### src/rtl/spi_controller.sv
// CPU-visible SPI master (mode 0, MSB first) for the SD card and RTC.
// Bus writes commit on the phi2 falling edge seen in the clk domain; SCK comes from a clk divider.
module spi_controller #(
   parameter int FAST_HALF = 4,
   parameter int SLOW_HALF = 42
) (
   input  logic       clk,
   input  logic       reset_n,
   input  logic       phi2,
   input  logic       cs_n,
   input  logic       write_enable,
   input  logic       address,
   input  logic [7:0] data_in,
   output logic [7:0] data_out,
   output logic       spi_clk,
   output logic       spi_mosi,
   input  logic       spi_miso,
   output logic       spi_sdcard_cs,
   output logic       spi_rtc_cs
);
   localparam int CW = $clog2((SLOW_HALF > FAST_HALF) ? SLOW_HALF : FAST_HALF) + 1;

   typedef enum logic {IDLE, XFER} state_t;

   state_t        state_q, state_d;
   logic          phi2_q, cs_n_q, we_q, addr_q;
   logic [7:0]    din_q;
   logic [2:0]    ctrl_q, ctrl_d;
   logic [7:0]    rx_q, rx_d, shift_q, shift_d;
   logic [CW-1:0] cnt_q, cnt_d, half_m1;
   logic [3:0]    edge_q, edge_d;
   logic          slow_q, slow_d, sclk_q, sclk_d, mosi_q, mosi_d;
   logic          commit, tick, busy;

   assign busy    = (state_q == XFER);
   assign commit  = phi2_q & ~phi2 & ~cs_n_q & we_q;
   assign half_m1 = slow_q ? CW'(SLOW_HALF - 1) : CW'(FAST_HALF - 1);
   assign tick    = (cnt_q == half_m1);

   always_comb begin
      state_d = state_q;
      ctrl_d  = ctrl_q;
      rx_d    = rx_q;
      shift_d = shift_q;
      cnt_d   = cnt_q;
      edge_d  = edge_q;
      slow_d  = slow_q;
      sclk_d  = sclk_q;
      mosi_d  = mosi_q;
      case (state_q)
         IDLE: begin
            // Every commit while busy is dropped, so CTRL only moves here.
            if (commit) begin
               if (!addr_q) begin
                  shift_d = din_q;
                  mosi_d  = din_q[7];
                  cnt_d   = '0;
                  edge_d  = 4'd0;
                  slow_d  = ctrl_q[2];
                  state_d = XFER;
               end else begin
                  ctrl_d = din_q[2:0];
               end
            end
         end
         XFER: begin
            if (tick) begin
               cnt_d  = '0;
               edge_d = edge_q + 4'd1;
               if (edge_q == 4'd15) begin
                  sclk_d  = 1'b0;
                  rx_d    = shift_q;
                  mosi_d  = 1'b1;
                  state_d = IDLE;
               end else if (!sclk_q) begin
                  sclk_d  = 1'b1;
                  shift_d = {shift_q[6:0], spi_miso};
               end else begin
                  sclk_d = 1'b0;
                  mosi_d = shift_q[7];
               end
            end else begin
               cnt_d = cnt_q + CW'(1);
            end
         end
         default: state_d = IDLE;
      endcase
   end

   always_ff @(posedge clk or negedge reset_n) begin
      if (!reset_n) begin
         phi2_q  <= 1'b0;
         cs_n_q  <= 1'b1;
         we_q    <= 1'b0;
         addr_q  <= 1'b0;
         din_q   <= 8'h00;
         state_q <= IDLE;
         ctrl_q  <= 3'b000;
         rx_q    <= 8'h00;
         shift_q <= 8'h00;
         cnt_q   <= '0;
         edge_q  <= 4'd0;
         slow_q  <= 1'b0;
         sclk_q  <= 1'b0;
         mosi_q  <= 1'b1;
      end else begin
         phi2_q  <= phi2;
         cs_n_q  <= cs_n;
         we_q    <= write_enable;
         addr_q  <= address;
         din_q   <= data_in;
         state_q <= state_d;
         ctrl_q  <= ctrl_d;
         rx_q    <= rx_d;
         shift_q <= shift_d;
         cnt_q   <= cnt_d;
         edge_q  <= edge_d;
         slow_q  <= slow_d;
         sclk_q  <= sclk_d;
         mosi_q  <= mosi_d;
      end
   end

   always_comb begin
      data_out = 8'h00;
      if (!cs_n) data_out = address ? {busy, 4'b0000, ctrl_q} : rx_q;
   end

   assign spi_clk       = sclk_q;
   assign spi_mosi      = mosi_q;
   assign spi_sdcard_cs = ~ctrl_q[0];
   assign spi_rtc_cs    = ~(ctrl_q[1] & ~ctrl_q[0]);
endmodule
### config.mk
export PLATFORM = ihp-sg13g2
export DESIGN_NAME = spi_controller
export DESIGN_NICKNAME = d
export VERILOG_FILES = /design/src/rtl/spi_controller.sv
export SDC_FILE = /design/constraint.sdc
export NUM_CORES = 1
export LEC_CHECK = 0
export ABC_CLOCK_PERIOD_IN_PS = 2000
export BUFFER_PORTS_ARGS = -buffer_cell sg13g2_buf_2
export CORE_MARGIN = 20
export CORE_UTILIZATION = 55
export CTS_CLUSTER_SIZE = 8
export DETAILED_ROUTE_END_ITERATION = 10
export PLACE_DENSITY = 0.77
export SLEW_MARGIN = 40
export SYNTH_ARGS = -nofsm -noshare
export SYNTH_HDL_FRONTEND = slang
export SYNTH_SLANG_ARGS = --single-unit
### constraint.sdc
create_clock -name clk -period 2 [get_ports clk]
set_clock_uncertainty 0.05 [all_clocks]
set_input_delay 0.1 -clock clk [delete_from_list [all_inputs] [get_ports clk]]
set_output_delay 0.1 -clock clk [all_outputs]
set_load 0.02 [all_outputs]
### After elaboration in Yosys (flattened, before gate mapping)

Index checks and enable logic that the tools add are counted.
W data, S select, Z words.

* flip-flop bits (word level): 46
* bits of input ports: 15
* output and inout port bits: 12
* logic and storage cells: 72

* $add $sub $neg: 2
* eq/ne operators: 8
* muxes and demuxes: 30
* bitwise operators: 10
* reduce and logical (&&, ||, !) cells: 8

Operators with widths (number)
* $mux W8: 7
* $mux W7: 3
* $pmux W8 S2: 1
* $pmux W7 S2: 1
* $mux W4: 3
* $reduce_and A3 Y1: 4
* $mux W1: 11
* $ne A2 B2 Y1 const B: 4
* $pmux W4 S2: 1
* $add A7 B1 Y7 const B: 1
* $eq A7 B6 Y1: 1
* $mux W6: 1
* $not A1 Y1: 6
* $reduce_and A5 Y1: 1
* $add A4 B1 Y4 const B: 1
* $and A1 B1 Y1: 4
* $eq A4 B4 Y1 const B: 1
* $pmux W1 S2: 2
* $reduce_and A2 Y1: 2
* $reduce_and A4 Y1: 1
* $ne A3 B1 Y1 const B: 1
* $ne A2 B1 Y1 const B: 1

### Longest topological paths before layout

Gate-level depths: netlist (run 1).

* depth in word-level cells: 6
* depth in mapped cells: 6
* mapped depth without buffers: 4

### Worst setup path after synthesis (run 1)

Ideal clock, no wire load.

* kind: reg2reg
* start: register cnt_q[0]
* end: register rx_q[7]
* library setup time: 0.122 ns
* arrival time: 1.000 ns
* data required time: 1.828 ns
* setup slack: 0.829 ns
* stages on the path, launching flop included: 5
* path buffers: 0
* clock period less this slack: 1.171 ns
* cells stage by stage: dfrbpq_1 > nor2b_2 > nand3_1 > nor3_2 > mux2_1

* cells in the longest elaborated chain, start to end: 2

RTL lines
* start, declared: RTL line 30 `logic [CW-1:0] cnt_q, cnt_d, half_m1;`
* start signal, assigned: RTL line 116 `cnt_q <= cnt_d;`
* $eq A7 B6 Y1: RTL line 38 `assign tick = (cnt_q == half_m1);`
* $reduce_and A3 Y1 (no line)
* end signal, assigned: RTL line 114 `rx_q <= rx_d;`
* end, declared: RTL line 29 `logic [7:0] rx_q, rx_d, shift_q, shift_d;`

Every way passes these cells.
A chain may end at the register's enable or synchronous reset.

### Worst setup path after layout (run 1)

* start: register state_q, in the netlist busy
* end: register rx_q[1]

* cells in the longest elaborated chain, start to end: 1

RTL lines
* start, declared: RTL line 25 `state_t state_q, state_d;`
* start signal, assigned: RTL line 112 `state_q <= state_d;`
* $reduce_and A3 Y1 (no line)

Every way passes these cells.

==> results of run 1 <==
## worst max-delay path by stage
stage	from	end	slack [ns]	depth (start not counted)
6_report	busy	rx_q[1]	0.68	5
5_1_grt	cnt_q[3]	edge_q[0]	0.58	6
4_1_cts	busy	rx_q[4]	0.68	5
3_5_place_dp	busy	rx_q[4]	0.70	5
3_3_place_gp	cnt_q[1]	edge_q[1]	0.72	6
2_1_floorplan	cnt_q[0]	rx_q[7]	0.83	4
## cells in the mapped netlist (all sizes together)
library cell / n / area [um2]
mux2: 11 / 200
a22oi: 7 / 75.9
nor2b: 5 / 49.0
nand2: 15 / 109
nor3: 1 / 16.3
inv: 8 / 43.5
nand3: 14 / 127
and3: 2 / 25.4
buf: 9 / 83.5
or4: 4 / 58.1
and2: 10 / 90.7
or3: 2 / 25.4
nand4: 3 / 32.7
a221oi: 8 / 116
a21oi: 6 / 54.4
nor4: 2 / 32.7
nand3b: 3 / 38.1
nor2: 31 / 232
xnor2: 1 / 14.5
o21ai: 18 / 163
dfrbpq: 46 / 2250
nand2b: 8 / 72.6
and4: 1 / 14.5
xor2: 3 / 43.5
## stage by stage
stage / hold slack [ns] / utilization (%) / cell area, um2 / setup WS, ns
6_report: 0.0541 / 69.0 / 4630 / 0.683
5_1_grt: 0.0507 / 69.0 / 4630 / 0.579
4_1_cts: 0.0468 / 69.0 / 4630 / 0.683
3_5_place_dp: 0.141 / 64.0 / 4290 / 0.698
3_3_place_gp: 0.141 / 64.0 / 4290 / 0.723
2_1_floorplan: 0.0822 / - / 3970 / 0.829
## worst max-delay path, stage by stage (launching register included)
cell      delay (ns)
dfrbpq_1        0.25
buf_1           0.16
nand3_1         0.18
nor3_2          0.11
buf_1           0.23
mux2_1          0.21
## repair_timing
item,CTS,global route
hold buffers,12,0
setup endpoints to repair,0,0
endpoints found under the hold margin,12,0
gates resized for setup,0,0
## cell type report
| cell class | count | area share (%) |
|---|---|---|
| clock inverter | 2 | 0.235 |
| timing repair buffer | 61 | 12.9 |
| inverter | 8 | 0.941 |
| sequential | 46 | 48.7 |
| multi-input combinational | 155 | 34.4 |
| clock buffer | 9 | 2.82 |
## state kept, by name, summed over array words and instances, names as in the netlist, 3 cells and up
signal,flops
edge_q,4
ctrl_q,3
shift_q,8
din_q,8
cnt_q,7
rx_q,8
## per-layer routing
metal,part of all wire (%),wire [um],up-vias
Metal1,-,-,928
Metal2,52,3360,767
Metal3,45,2860,49
Metal4,2.6,167,6
Metal5,0.31,20,-
## power by group
part / internal [uW] / switching [uW] / total (uW)
Sequential: 1480 / 139 / 1620
Clock: 168 / 187 / 355
Combinational: 278 / 336 / 615
Total: 1930 / 662 / 2590
## kinds of logic (layout without fill, tap and decap cells)
| kind of cell | Yosys count | count (layout) |
|---|---|---|
| AO/OA/AOI/OAI | 39 | 39 |
| XOR/XNOR | 4 | 4 |
| multiplexers | 11 | 11 |
| buffers and inverters | 17 | 80 |
| AND/OR/NAND/NOR | 101 | 101 |
| flip-flops | 46 | 46 |
==> summary.md, run 1 <==
| Metric | Value |
|---|---|
| Outcome | finished, final reports clean |
| Worst Setup End Kind | flop |
| RSZ-0062 raised after global routing | no |
| Post-Syn Instances | 218 |
| Post-Layout Cell Count | 281 |
| Xor/xnor cell area share of the yosys netlist | 1.46% |
| Reg2Reg Depth | 5 |
| Final WL | 6.41 mm |
| Worst setup path class | reg -> reg |
| PortBufs | 26 |
| Metal3 GRT Util | 9.28% |
| Simple-gate share of the synthesized area | 23.3% |
| Final Setup Violations | 0 |
| Post-synthesis compound-gate area fraction | 10.3% |
| Antenna violations before repair | 0 |
| Vias | 1750 |
| Initial Util | 59.2% |
| CTS H-tree depth | 3 |
| Seq cells post-synth | 46 |
| Routability congestion estimate | 0.487 |
| Vias per cell | 6.23 |
| Post-synthesis sequential area ratio | 56.7% |
| Largest family of logic cells by synthesized area | simple AND/OR/NAND/NOR gates |
| Core Footprint | 6710 um2 |
| Setup bufs post-CTS | 0 |
| Largest net degree at the start of global routing | 9 |
| Max-fanout violation count | 0 |
| Max_cap viols | 0 |
| HPWL after DPL | 4.75 mm |
| WL/cell | 22.8 um |
| Metal4 GRT Util | 0% |
| Register area | 2250 um2 |
| Fillers | 302 |
| Max Root-Sink Buffers | 2 |
| Hold path cells | 3 |
| Die width | 125 um |
| Die Area | 15600 um2 |
| Pwr per Cell Area | 560 nW/um2 |
| Clk sinks | 46 |
| Ant diodes | 0 |
| CP max FO | 8 |
| Hold crit path type | in -> reg |
| Power Total | 2590 uW |
| Syn Nets | 233 |
| CTS Buf Count | 9 |
| Tcrit/Tclk final | 65.8% |
| Die Y | 125 um |
| Initial DRC Count | 83 |
| Share of layout cells above drive strength 1 | 14.2% |
| Cell Area, Synth | 3970 um2 |
| CTS root buf | buf_4 |
| Clk Latency, worst-skew pair | 0.22 ns |
| Area occupied by multi-input gates | 1590 um2 |
| Area growth, synth to finish | 16.5% |
| GRT Residual Overflow | 0 |
| Startpoint Class | flop |
| Ys Warns | 1 |
| Max-slew headroom | 82.9% |
| Post-synth cell types | 29 |
| Worst r2r dst | rx_q[1] |
| Placed insts | 258 |
| CTS tree | built |
| Post-route ant nets | 0 |
| Final setup TNS | 0 ns |
| Mux share of post-synthesis cell area | 5.03% |
| Commonest non-fill, non-tap cells in the layout | 46 x dfrbpq_1, 29 x nor2_1, 26 x buf_2 |
| Gr usage total | 5.90% |
| Hold Path Origin | spi_miso |
| CP required | 2.06 ns |
| Highest clock rate | 760 MHz |
| Maximum VDD drop | 5.81 mV |
| Critical path arrival | 1.37 ns |
| Synth Area per Inst | 18.2 um2 |
| First-pass GRT wire length | 10.4 mm |
| GRT Max-Usage Layer | Metal2 |
| Vias in the first global route | 1785 |
| Commonest non-fill, non-tap cell in the layout | dfrbpq_1 |
| GRT Metal2 Usage | 15.0% |
| Worst-margin pin slew | 0.428 ns |
| Clk pin slew, worst setup/hold paths | 0.04 ns |
| Final hold vios | 0 |
| Row count | 21 |
| Slew Limit Fails | 0 |
| Critical R2R Launch | busy |
| Worst Hold End | shift_q[0] |
| TAP cells | 0 |
| P_leak | 0.160 uW |
| IO Pins | 27 |
| Drc violations | 0 |
| Final #Nets | 296 |
| Crit path time final | 1.32 ns |
| Flop2flop setup slack | 0.68 ns |
| Drt pass-1 iters | 4 |
Note: power is estimated with default switching activity, not from simulation.
==> run 2: changes to the inputs <==
- ABC_CLOCK_PERIOD_IN_PS: 2000 -> 1300
- clock period: 2 -> 1.3 ns (I/O delays scaled with it)
==> run 2 against run 1 <==
Compared with the run above:
- worst hold slack worse by 0.012 ns
- utilization up 1.4 points
- first-iteration DRC count up 49%
- sequential share of layout area down 0.94 points
==> summary.md, run 2 (synthesis gave the netlist of run 1 again) <==
| Metric | Value |
|---|---|
| Final hold vios | 0 |
| Critical R2R Launch | cnt_q[3] |
| Vias per cell | 6.14 |
| Core Footprint | 6710 um2 |
| Cell internal pwr | 3000 uW |
| CTS root buf | buf_4 |
| Final Setup Violations | 0 |
| Drc violations | 0 |
| CP required | 1.36 ns |
| Commonest non-fill, non-tap cell in the layout | dfrbpq_1 |
| Switching power as a share of total power | 25.6% |
| Register area | 2250 um2 |
| Clk Latency, worst-skew pair | 0.23 ns |
| WL/cell | 22.3 um |
| Worst r2r dst | rx_q[6] |
| Max-slew headroom | 91.0% |
| Critical path arrival | 1.29 ns |
| Commonest non-fill, non-tap cells in the layout | 46 x dfrbpq_1, 30 x buf_2, 29 x nor2_1 |
| HPWL after DPL | 4.78 mm |
| Tcrit/Tclk final | 94.7% |
| Crit path time final | 1.23 ns |
| Vias in the first global route | 1770 |
| Dpl cell area | 4360 um2 |
| Outcome | finished, final reports clean |
| Clk sinks | 46 |
| P_leak | 0.155 uW |
| Routability congestion estimate | 0.487 |
| CTS H-tree depth | 3 |
| CTS Buf Count | 9 |
| Reg2Reg Depth | 5 |
| Hold crit path type | in -> async |
| Metal2 WL | 3.38 mm |
| GRT Residual Overflow | 0 |
| Max Root-Sink Buffers | 2 |
| Final #Nets | 303 |
| Layout Utilization | 70.4% |
| Fillers | 302 |
| Antenna violations before repair | 0 |
| Initial DRC Count | 124 |
| Gr usage total | 5.78% |
| Metal4 WL | 159 um |
| Worst-margin pin slew | 0.226 ns |
| Slew Limit Fails | 0 |
| Drt pass-1 iters | 4 |
| Area occupied by multi-input gates | 1590 um2 |
| Final setup TNS | 0 ns |
| Final WL | 6.43 mm |
| CP max FO | 8 |
| Die Y | 125 um |
| Area growth, synth to finish | 18.8% |
| Clk pin slew, worst setup/hold paths | 0.05 ns |
| Metal3 routed WL | 2.89 mm |
| TAP cells | 0 |
| Final Cell Area | 4720 um2 |
| Worst setup path class | reg -> reg |
| Die Area | 15600 um2 |
| Max_cap viols | 0 |
| Startpoint Class | flop |
| CTS tree | built |
| First-pass GRT wire length | 10.1 mm |
| Top Registers | din_q (8), rx_q (8), shift_q (8) |
| Power Total | 4040 uW |
| Flop2flop setup slack | 0.07 ns |
| Pwr per Cell Area | 855 nW/um2 |
| Maximum VDD drop | 10.2 mV |
| IO Pins | 27 |
| Max-fanout violation count | 0 |
| Post-route ant nets | 0 |
| Ant diodes | 0 |
| P_sw | 1030 uW |
| Part of the power in registers | 61.8% |
| Initial Util | 59.2% |
| Worst Setup End Kind | flop |
| Highest clock rate | 812 MHz |
| Die width | 125 um |
| Largest net degree at the start of global routing | 9 |
| PortBufs | 26 |
| Gate power share | 24.5% |
| Vias | 1768 |
| Share of layout cells above drive strength 1 | 16.0% |
| Clock power share | 13.7% |
| Row count | 21 |
| Hold_ws | 0.0425 ns |
==> run 2: changes by cell type in the layout (fill, tap and decap cells not counted), sizes merged <==
cell and change:
dlygate4sd3 +1, buf +6
==> run 2: routing by layer <==
metal	part of all wire [%]	track usage, %	up-vias
Metal1	-	-	940
Metal2	53	14.7	789
Metal3	45	9.14	39
Metal4	2.5	0	0
Metal5	0	0	-
==> run 2: power by group through the flow <==
stage               clock network [uW]  logic (uW)  registers (uW)
floorplan                            0         693            2460
global placement                     0         919            2510
detailed placement                   0         940            2520
CTS                                575         975            2490
global route                       612        1090            2530
finish                             553         987            2490
==> run 2: cell type report <==
| class | count | area share [%] |
|---|---|---|
| Clock buffer | 9 | 2.77 |
| Clock inverter | 2 | 0.231 |
| Inverter | 8 | 0.923 |
| Multi-Input combinational cell | 155 | 33.7 |
| Sequential cell | 46 | 47.8 |
| Timing Repair Buffer | 68 | 14.6 |
==> run 2: worst max-delay path by stage <==
stage | from | to | slack [ns] | cells after the start
floorplan | cnt_q[0] | rx_q[7] | 0.13 | 4
global placement | cnt_q[1] | shift_q[2] | 0.12 | 5
detailed placement | cnt_q[3] | shift_q[2] | 0.07 | 5
CTS | cnt_q[3] | shift_q[2] | 0.05 | 5
global route | cnt_q[0] | rx_q[4] | -0.01 | 5
finish | cnt_q[3] | rx_q[6] | 0.07 | 5
==> run 2: per-stage QoR <==
stage | worst slack (ns) | instances
floorplan | 0.129 | 218
global placement | 0.117 | 263
detailed placement | 0.0676 | 263
CTS | 0.0473 | 287
global route | -0.0103 | 288
finish | 0.0689 | 288
==> run 2: what timing repair did <==
item                       in CTS  in global routing
hold buffers                   13                  0
resized for setup               0                  1
hold endpoints to repair       13                  0
setup buffers                   0                  1
setup endpoints to repair       0                 14
==> run 2: critical path: stages, from the launching register on <==
cell,delay [ns]
dfrbpq_1,0.26
nor2b_1,0.13
a22oi_1,0.17
nor3_2,0.14
buf_2,0.18
mux2_1,0.18
